**config.mk**
```make
export PLATFORM = asap7
export DESIGN_NAME = addr_unit
export DESIGN_NICKNAME = d
export VERILOG_FILES = /design/src/rtl/addr_unit.sv
export SDC_FILE = /design/constraint.sdc
export NUM_CORES = 1
export LEC_CHECK = 0
export BUFFER_PORTS_ARGS = -buffer_cell BUFx3_ASAP7_75t_R
export CAP_MARGIN = 40
export CORE_UTILIZATION = 35
export CORNER = BC
export DETAILED_ROUTE_END_ITERATION = 8
export GPL_ROUTABILITY_DRIVEN = 1
export SYNTH_ARGS = -nofsm -noshare
export SYNTH_HDL_FRONTEND = slang
export SYNTH_SLANG_ARGS = --single-unit
export TNS_END_PERCENT = 20
```
**constraint.sdc**
```tcl
# times in ps, capacitances in fF
create_clock -name clk -period 266 [get_ports clk]
set_input_delay 53.2 -clock clk [delete_from_list [all_inputs] [get_ports clk]]
set_output_delay 53.2 -clock clk [all_outputs]
set_load 2 [all_outputs]
```
**src/rtl/addr_unit.sv**
```systemverilog
// Address and instruction-register unit for the 8-bit core: PC, SP, MAR, IR and
// the CALL target latch, all updated on the rising clock edge keyed on the FSM state.

package addr_unit_pkg;
    localparam logic [7:0] STATE_NEXT       = 8'd0;
    localparam logic [7:0] STATE_FETCH_PC   = 8'd1;
    localparam logic [7:0] STATE_FETCH_INST = 8'd2;
    localparam logic [7:0] STATE_LOAD_ADDR  = 8'd3;
    localparam logic [7:0] STATE_SET_MAR    = 8'd4;
    localparam logic [7:0] STATE_SET_REG    = 8'd5;
    localparam logic [7:0] STATE_STORE_PC   = 8'd6;
    localparam logic [7:0] STATE_TMP_JUMP   = 8'd7;
    localparam logic [7:0] STATE_JUMP       = 8'd8;
    localparam logic [7:0] STATE_FETCH_SP   = 8'd9;
    localparam logic [7:0] STATE_INC_SP     = 8'd10;
    localparam logic [7:0] STATE_RET        = 8'd11;
    localparam logic [7:0] STATE_HALT       = 8'd12;

    localparam logic [7:0] OP_NOP  = 8'h00;
    localparam logic [7:0] OP_MOV  = 8'h10;
    localparam logic [7:0] OP_PUSH = 8'h20;
    localparam logic [7:0] OP_CALL = 8'h30;
    localparam logic [7:0] OP_JMP  = 8'h40;
    localparam logic [7:0] OP_POP  = 8'h50;
    localparam logic [7:0] OP_RET  = 8'h60;
endpackage

module addr_unit
    import addr_unit_pkg::*;
#(
    parameter logic [7:0] RESET_PC  = 8'h00,
    parameter logic [7:0] STACK_TOP = 8'hFF
) (
    input  logic       clk,
    input  logic       reset,
    input  logic [7:0] state,
    input  logic [7:0] mem_rdata,
    input  logic [7:0] reg_data,
    input  logic       jump_taken,
    output logic [7:0] opcode,
    output logic [7:0] mem_addr,
    output logic [7:0] pc,
    output logic [7:0] sp,
    output logic       pc_to_bus,
    output logic       halted,
    output logic       stack_fault
);

    logic [7:0] pc_q, pc_d, sp_q, sp_d, mar_q, mar_d, ir_q, ir_d, tmp_q, tmp_d;
    logic       call_phase_q, call_phase_d, halted_q, halted_d, fault_q, fault_d;
    logic [7:0] sp_dec_s, sp_inc_s;

    assign sp_dec_s = sp_q - 8'd1;
    assign sp_inc_s = sp_q + 8'd1;

    // Next-state decode; a halted unit freezes everything except reset.
    always_comb begin
        pc_d         = pc_q;
        sp_d         = sp_q;
        mar_d        = mar_q;
        ir_d         = ir_q;
        tmp_d        = tmp_q;
        call_phase_d = call_phase_q;
        halted_d     = halted_q;
        fault_d      = fault_q;
        if (!halted_q) begin
            case (state)
                STATE_FETCH_PC: begin
                    if (call_phase_q) begin
                        mar_d = sp_q;
                        sp_d  = sp_dec_s;
                        if (sp_q == 8'h00) fault_d = 1'b1;
                    end else begin
                        mar_d = pc_q;
                        pc_d  = pc_q + 8'd1;
                    end
                end
                STATE_FETCH_INST: ir_d  = mem_rdata;
                STATE_LOAD_ADDR:  mar_d = mem_rdata;
                STATE_SET_MAR:    mar_d = reg_data;
                STATE_SET_REG: begin
                    if (ir_q == OP_CALL) begin
                        tmp_d        = mem_rdata;
                        call_phase_d = 1'b1;
                    end else begin
                        tmp_d = tmp_q;
                    end
                end
                STATE_TMP_JUMP: begin
                    pc_d         = tmp_q;
                    call_phase_d = 1'b0;
                end
                STATE_JUMP: begin
                    if (jump_taken) pc_d = mem_rdata;
                    else            pc_d = pc_q;
                end
                STATE_FETCH_SP: begin
                    mar_d = sp_q;
                    if (ir_q == OP_PUSH) begin
                        sp_d = sp_dec_s;
                        if (sp_q == 8'h00) fault_d = 1'b1;
                    end else begin
                        sp_d = sp_q;
                    end
                end
                STATE_INC_SP: begin
                    sp_d = sp_inc_s;
                    if (sp_q == STACK_TOP) fault_d = 1'b1;
                end
                STATE_RET:  pc_d         = mem_rdata;
                STATE_HALT: halted_d     = 1'b1;
                STATE_NEXT: call_phase_d = 1'b0;
                default:    pc_d         = pc_q;
            endcase
        end else begin
            halted_d = 1'b1;
        end
    end

    // Register bank with synchronous reset taking priority over any state action.
    always_ff @(posedge clk) begin
        if (reset) begin
            pc_q         <= RESET_PC;
            sp_q         <= STACK_TOP;
            mar_q        <= 8'h00;
            ir_q         <= OP_NOP;
            tmp_q        <= 8'h00;
            call_phase_q <= 1'b0;
            halted_q     <= 1'b0;
            fault_q      <= 1'b0;
        end else begin
            pc_q         <= pc_d;
            sp_q         <= sp_d;
            mar_q        <= mar_d;
            ir_q         <= ir_d;
            tmp_q        <= tmp_d;
            call_phase_q <= call_phase_d;
            halted_q     <= halted_d;
            fault_q      <= fault_d;
        end
    end

    assign opcode      = ir_q;
    assign mem_addr    = mar_q;
    assign pc          = pc_q;
    assign sp          = sp_q;
    assign halted      = halted_q;
    assign stack_fault = fault_q;
    assign pc_to_bus   = (state == STATE_STORE_PC);

endmodule
```
==> impl_metrics.ini, run 1 <==
[synth]
async_flop_share = 0
syn_inst = 357
yosysMostFrequentCell = INVx1
yosysTopAreaCellShare = 0.295
synth_warnings = 1
synth.area.top_cells = DFFHQNx1 (29%), NAND2x1 (8.0%), OA211x2 (6.6%)
synth_nets = 385
ys_top_cells_by_count = INVx1 (50), DFFHQNx1 (43), NAND2x1 (39)
yosysSeqAreaShare = 0.295
avgSynthCellArea_um2 = 0.119
synth-seq-cells = 43
yosysTopAreaCell = DFFHQNx1
ys_types = 37
syn-cell-area_um2 = 42.5
synth_ff_type = DFFHQNx1

[critical_path]
crit_top_cell = BUFx3
cp_top_family = buffers and inverters
crit_fanout = 8
endpoint_kind = output pin
r2r_end = pc[2]
cp_cell_sequence = BUFx3 -> OR4x1 -> BUFx3 -> NOR2x2 -> BUFx3 -> AND4x1 -> BUFx3
cpPeakStageDelay_ps = 29
rr_worst_depth = 5
arrival_ps = 181
startpoint_type = input pin
worstPathRequired_ps = 213
path_buf_inv = 4
cpMaxStageDelayCell = OR4x1
r2r_start = call_phase_q
criticalPathCategory = input pin to output pin
regToRegSetupSlack_ps = 65

[cts]
cts-buffers-inserted = 5
cts_sinks = 43
path_clk_slew_ps = 19
htree_levels = 2
cts_tree = built
root_buffer = BUFx4
ctsHoldBuffers = 0
postCtsSetupRepairBufs = 0
clk_latency_ps = 42
clk_path_buf_depth = 2
ctsResizeCount = 0

[detailed_routing]
vias_per_cell = 6.92
antenna_left = 0
vias = 3467
first_iter_violations = 153
wire_per_inst_um = 2.01
drtPass1Iterations = 5
route.m4.wl_um = 79
drt-total-wl_mm = 1.01
wl_m3_um = 473
wl_m2_um = 415
drc = 0

[flow_run]
drv_cap = 0

[global_route]
overflow = 0
track_usage = 0.0736
first_global_vias = 3259
grt_pass1_wl_mm = 1.58
grt_max_degree = 24

[timing]
maxSlewViolCount = 0
finalClockSkew_ps = 2.61
finalHoldViolations = 0
fin_ws_ps = 32.1
min_period_ps = 234
relSlewSlack = 0.670
finalSetupViolCount = 0
worst_slew_pin_slew_ps = 106
rsz0062_at_grt = no
fin_setup_tns_ps = 0
clock.fmax_ghz = 4.28
period_share = 0.879

[power]
power_density_nw_per_um2 = 9100
p_leak_nw = 35.2
ir_drop_mv = 3.97

[hold_path]
worstHoldPathCells = 2
min-delay-start = reset
min_to = pc[3]
min_path_type = input pin to flop

[cells_and_area]
drive_gt1_frac = 0.380
nets = 449
diodes = 0
stdcell_count = 501
fillCellCount = 643
syn_to_final_growth_pct = 19.8

[die]
ioPinCount = 62
rows = 40
dieArea_um2 = 170
die_y_um = 13.0
initial_core_util = 0.359
die_w_um = 13.0
core_um2 = 118

[placed_design]
gp_congestion = 0.577
dp_cells = 494
hpwl_um = 805
io_buffers = 61
post-place-ws_ps = 5.29

[outcome]
outcome = complete, no violations
==> per-layer routing <==
metal	global-route usage	part of all wire
M5	0.0237	0.039
M6	0	0
M3	0.138	0.47
M2	0.182	0.41
M4	0.0165	0.078
M7	0	0
==> worst max path at each step <==
| stage | start | to | slack (ps) | depth (start not counted) |
|---|---|---|---|---|
| 2_1_floorplan | state[5] | sp[6] | -10 | 10 |
| 3_3_place_gp | state[5] | sp[3] | 6 | 8 |
| 3_5_place_dp | state[5] | sp[3] | 5 | 8 |
| 4_1_cts | state[5] | pc_to_bus | 33 | 7 |
| 5_1_grt | state[5] | pc_to_bus | 30 | 7 |
| 6_report | state[5] | pc_to_bus | 32 | 7 |
==> cells in the final DEF (no fill, tap or decap), types with 2 or more instances in the layout <==
cell type and instances:
BUFx3 80, INVx1 50, DFFHQNx1 43, NAND2x1 39, OA211x2 24, AO21x1 24
AND2x2 22, AO32x1 15, OR3x1 13, OR4x1 10, AND4x1 10, NOR2x1 10
AO221x1 10, AND3x1 8, AOI21x1 7, XNOR2x1 5, OA22x2 5, OA21x2 5
BUFx4 5, OR5x1 4, OR2x2 4, XOR2x2 3, NOR2x2 2, AND5x1 2
NAND3x1 2, XNOR2x2 2, AOI211x1 2, OAI22x1 2, AO22x1 2, BUFx6f 2
==> worst register-to-register path: cells and delay by family (launching register included) <==
family	cells	stage delay (ps)
AOI/OAI and AO/OA	4	97
and+or+nand+nor	1	38
DFF	1	62
==> power breakdown <==
| group | leakage, nW | switching (mW) | internal, mW |
|---|---|---|---|
| logic | 27.8 | 0.0319 | 0.0285 |
| registers | 6.76 | 0.00142 | 0.244 |
| clock network | 0.696 | 0.0788 | 0.0796 |
==> metrics by stage <==
step | utilization | total power [mW] | area [um^2] | hold slack (ps)
floorplan | - | 0.293 | 42.5 | 35.3
global placement | 0.423 | 0.315 | 50.1 | 36.6
CTS | 0.430 | 0.466 | 51.0 | 25.2
global route | 0.430 | 0.474 | 51.0 | 25.1
detailed placement | 0.423 | 0.315 | 50.1 | 36.9
finish | 0.430 | 0.464 | 51.0 | 23.8
==> final cells by class <==
cell class / instances / area [um^2] / area share
multi-input cells: 239 / 25.7 / 0.505
well taps: 80 / 2.33 / 0.0458
inverters: 50 / 2.19 / 0.0429
flip-flops and latches: 43 / 12.5 / 0.246
repair buffers: 82 / 7.29 / 0.143
clock buffers: 7 / 0.860 / 0.0169
==> cells by family (layout without fill, tap and decap cells) <==
| group | Yosys count | count (layout) | synth area share |
|---|---|---|---|
| flops | 43 | 43 | 0.295 |
| compound gates | 97 | 97 | 0.263 |
| fa+ha+maj | 1 | 1 | 0.00480 |
| xor+xnor | 10 | 10 | 0.0394 |
| buf+inv | 75 | 139 | 0.0998 |
| simple gates | 131 | 131 | 0.298 |
==> registers in the layout, indices dropped and copies added, names as in the netlist <==
name / flops
mem_addr: 8
pc: 8
call_phase_q: 1
halted: 1
sp: 8
opcode: 8
stack_fault: 1
tmp_q: 8
No activity file was read; power rests on OpenSTA's default activity.
==> inputs of run 2 (changes only) <==
--- a/config.mk
+++ b/config.mk
@@ -11,6 +11,7 @@
 export CORNER = BC
 export DETAILED_ROUTE_END_ITERATION = 8
 export GPL_ROUTABILITY_DRIVEN = 1
+export PLACE_DENSITY = 0.56
 export SYNTH_ARGS = -nofsm -noshare
 export SYNTH_HDL_FRONTEND = slang
 export SYNTH_SLANG_ARGS = --single-unit
==> run 2 against run 1 <==
Effect of this change:
- non-clock buffer count is 1 higher
- global-route usage grew 0.25 points
- clock-buffer cell count grew 1
- cell count rose by 0.40%
- first-iteration DRC count down 38%
- utilization increased by 0.15 points
- critical endpoint unchanged
- largest power group unchanged
- highest routed layer unchanged
==> impl_metrics.ini, run 2 (synthesis gave the netlist of run 1 again) <==
[outcome]
outcome = complete, no violations

[timing]
period_share = 0.879
maxSlewViolCount = 0
fin_setup_tns_ps = 0
relSlewSlack = 0.662
min_period_ps = 234
finalClockSkew_ps = 2.56
rsz0062_at_grt = no
fin_ws_ps = 32.1
finalHoldViolations = 0
clock.fmax_ghz = 4.28
finalSetupViolCount = 0
worst_slew_pin_slew_ps = 108

[global_route]
grt_pass1_wl_mm = 1.61
first_global_vias = 3259
overflow = 0
track_usage = 0.0760
grt_max_degree = 23

[cells_and_area]
final_common_cell = BUFx3
fillCellCount = 652
stdcell_count = 503
nets = 450
syn_to_final_growth_pct = 20.2
diodes = 0
drive_gt1_frac = 0.383
register_area_um2 = 12.5
design_area_um2 = 51.1
mostFrequentLayoutCells = BUFx3 (80), INVx1 (50), DFFHQNx1 (43)
multi_input_area_um2 = 25.7

[cts]
cts_tree = built
ctsResizeCount = 0
cts-buffers-inserted = 5
path_clk_slew_ps = 19
cts_sinks = 43
root_buffer = BUFx4
htree_levels = 2
ctsHoldBuffers = 0
clk_latency_ps = 43
postCtsSetupRepairBufs = 0
clk_path_buf_depth = 2

[critical_path]
endpoint_kind = output pin
worstSetupStartpoint = state[5]
worstPathRequired_ps = 213
r2r_start = call_phase_q
crit_fanout = 8
arrival_ps = 181
startpoint_type = input pin
criticalPathCategory = input pin to output pin

[placed_design]
io_buffers = 61
dp_cells = 495
hpwl_um = 822
gp_congestion = 0.569
placed_cell_area_um2 = 50.2
post-place-ws_ps = 3.88

[die]
die_w_um = 13.0
die_y_um = 13.0
dieArea_um2 = 170
core_um2 = 118
ioPinCount = 62
initial_core_util = 0.359
rows = 40

[detailed_routing]
drc = 0
vias_per_cell = 6.94
vias = 3492
antenna_left = 0
drtPass1Iterations = 5
wire_per_inst_um = 2.07
drt-total-wl_mm = 1.04
first_iter_violations = 95

[power]
ir_drop_mv = 3.21
power_density_nw_per_um2 = 9150
p_leak_nw = 35.4

[flow_run]
drv_cap = 0

[hold_path]
min_path_type = input pin to flop
min-delay-start = reset
[run 2: changes by cell type in the layout (fill, tap and decap cells not counted), sizes merged]
cell,before,now
BUF,89,91
[run 2: worst paths after layout]
path,end,slack (ps),depth (start not counted)
max,pc_to_bus,32,7
min,pc[3],24,2
max reg2reg,pc[2],65,5
min reg2reg,stack_fault,37,1
[run 2: critical path: stages]
cell and delay [ps]:
BUFx3 10, OR4x1 29, BUFx3 23, NOR2x2 10, BUFx3 15, AND4x1 24
BUFx3 15
[run 2: power by group]
part | internal [mW] | switching [mW] | total (mW)
Clock | 0.0800 | 0.0812 | 0.161
Combinational | 0.0292 | 0.0330 | 0.0622
Sequential | 0.243 | 0.000754 | 0.244
[run 2: layer usage]
metal / part of all wire / wire length, um / vias to the layer above / global-route usage
M7: 0 / 0 / - / 0
M6: 0 / 0 / 0 / 0
M5: 0.040 / 42 / 0 / 0.0245
M4: 0.074 / 77 / 50 / 0.0184
M3: 0.47 / 488 / 189 / 0.147
M2: 0.42 / 434 / 1869 / 0.181
M1: - / - / 1384 / -
[run 2: area by class of cell]
type                       count  area share
inverter                      50      0.0428
tap                           80      0.0456
sequential                    43       0.245
timing repair buffer          83       0.145
clock buffer                   8      0.0174
multi-input combinational    239       0.504
[run 2: metrics by stage]
step,hold slack (ps),util,total power [mW]
CTS,24.8,0.432,0.470
finish,24.3,0.432,0.468
global route,24.8,0.432,0.479
global placement,36.5,0.424,0.316
floorplan,35.3,-,0.293
detailed placement,36.8,0.424,0.316
==> inputs of run 3 (changes only) <==
--- a/config.mk
+++ b/config.mk
@@ -11,6 +11,7 @@
 export CORNER = BC
 export DETAILED_ROUTE_END_ITERATION = 8
 export GPL_ROUTABILITY_DRIVEN = 1
+export MAX_ROUTING_LAYER = M5
 export PLACE_DENSITY = 0.56
 export SYNTH_ARGS = -nofsm -noshare
 export SYNTH_HDL_FRONTEND = slang
==> run 3 against run 2 <==
Effect of this change:
- cell count is 0.20% lower
- clock-buffer cell count is 1 lower
- via count is 0.14% lower
- non-clock buffer count stayed put
- highest routed layer unchanged
- wire length is 0.77% higher
- maximum frequency is 0.25% higher
- register-to-register slack hardly changed
- global-route usage is 2.4 points higher
- sequential power hardly changed
- power hardly changed
==> impl_metrics.ini, run 3 (synthesis gave the netlist of run 1 again) <==
[outcome]
outcome = complete, no violations

[cts]
path_clk_slew_ps = 20
postCtsSetupRepairBufs = 0
cts-buffers-inserted = 5
ctsResizeCount = 0
clk_latency_ps = 43
ctsHoldBuffers = 0
root_buffer = BUFx4
cts_sinks = 43
htree_levels = 2
cts_tree = built
clk_path_buf_depth = 2

[timing]
rsz0062_at_grt = no
finalSetupViolCount = 0
period_share = 0.877
fin_ws_ps = 32.7
fin_setup_tns_ps = 0
maxSlewViolCount = 0
finalHoldViolations = 0
min_period_ps = 233
finalClockSkew_ps = 2.48
clock.fmax_ghz = 4.29
worst_slew_pin_slew_ps = 106
hold_ws_ps = 24.8
relSlewSlack = 0.670

[detailed_routing]
vias_per_cell = 6.95
drt-total-wl_mm = 1.05
vias = 3487
first_iter_violations = 120
drc = 0
drtPass1Iterations = 7
wire_per_inst_um = 2.09
antenna_left = 0

[cells_and_area]
final_common_cell = BUFx3
diodes = 0
nets = 450
syn_to_final_growth_pct = 20.3
mostFrequentLayoutCells = BUFx3 (79), INVx1 (50), DFFHQNx1 (43)
drive_gt1_frac = 0.382

[power]
ir_drop_mv = 3.32
p_leak_nw = 35.6
power_density_nw_per_um2 = 9150

[critical_path]
startpoint_type = input pin
crit_top_cell = BUFx3
cp_cell_sequence = BUFx3 -> OR4x1 -> BUFx3 -> NOR2x2 -> BUFx3 -> AND4x1 -> BUFx3
worstPathRequired_ps = 213
path_buf_inv = 4
cpPeakStageDelay_ps = 29
crit_fanout = 8
cpMaxStageDelayCell = OR4x1
endpoint_kind = output pin
arrival_ps = 180
cp_top_family = buffers and inverters
criticalPathCategory = input pin to output pin

[die]
ioPinCount = 62
rows = 40
core_um2 = 118
die_y_um = 13.0
initial_core_util = 0.359
dieArea_um2 = 170
die_w_um = 13.0

[global_route]
grt_max_degree = 23
track_usage = 0.0995
overflow = 0
grt_pass1_wl_mm = 1.62
first_global_vias = 3207

[hold_path]
min_path_type = input pin to flop

[placed_design]
hpwl_um = 821
post-place-ws_ps = 5.05
io_buffers = 61
gp_congestion = 0.662

[flow_run]
drv_cap = 0
## run 3: layer usage
metal,part of all wire,vias up,GRT usage,wire (um)
M7,0,-,-,0
M6,0,0,-,0
M5,0.033,0,0.0225,35
M4,0.069,42,0.0199,72
M3,0.47,184,0.146,499
M2,0.42,1877,0.184,444
M1,-,1384,-,-
## run 3: power by group
group          internal, mW  total [mW]  switching [mW]
logic                0.0292      0.0623          0.0331
registers             0.243       0.244        0.000745
clock network        0.0796       0.161          0.0819
## run 3: worst paths after layout
| kind | cells past startpoint | slack, ps | from | endpoint |
|---|---|---|---|---|
| worst min register to register | 1 | 37 | stack_fault | stack_fault |
| worst min-delay path | 2 | 25 | reset | pc[5] |
| worst max register to register | 5 | 64 | call_phase_q | pc[2] |
| worst max-delay path | 7 | 33 | state[5] | pc_to_bus |
## run 3: per-stage QoR
stage | instance area (um^2) | power [mW] | instances | utilization
after floorplan | 42.5 | 0.293 | 357 | -
after global routing | 51.2 | 0.479 | 502 | 0.432
after CTS | 51.2 | 0.471 | 502 | 0.432
after global placement | 50.3 | 0.316 | 495 | 0.425
after detailed placement | 50.3 | 0.316 | 495 | 0.425
final | 51.2 | 0.468 | 502 | 0.432
## run 3: layout make-up
cell class | count | area (um^2)
flip-flops and latches | 43 | 12.5
clock buffers | 7 | 0.860
fillers | 658 | 67.2
well taps | 80 | 2.33
repair buffers | 83 | 7.49
multi-input cells | 239 | 25.7
inverters | 50 | 2.19
## run 3: worst register-to-register path, stage delays in order (launching register included)
cell and delay (ps):
DFFHQNx1 62, AO21x1 25, AO221x1 26, NAND3x1 37
OA21x2 31, OA21x2 15
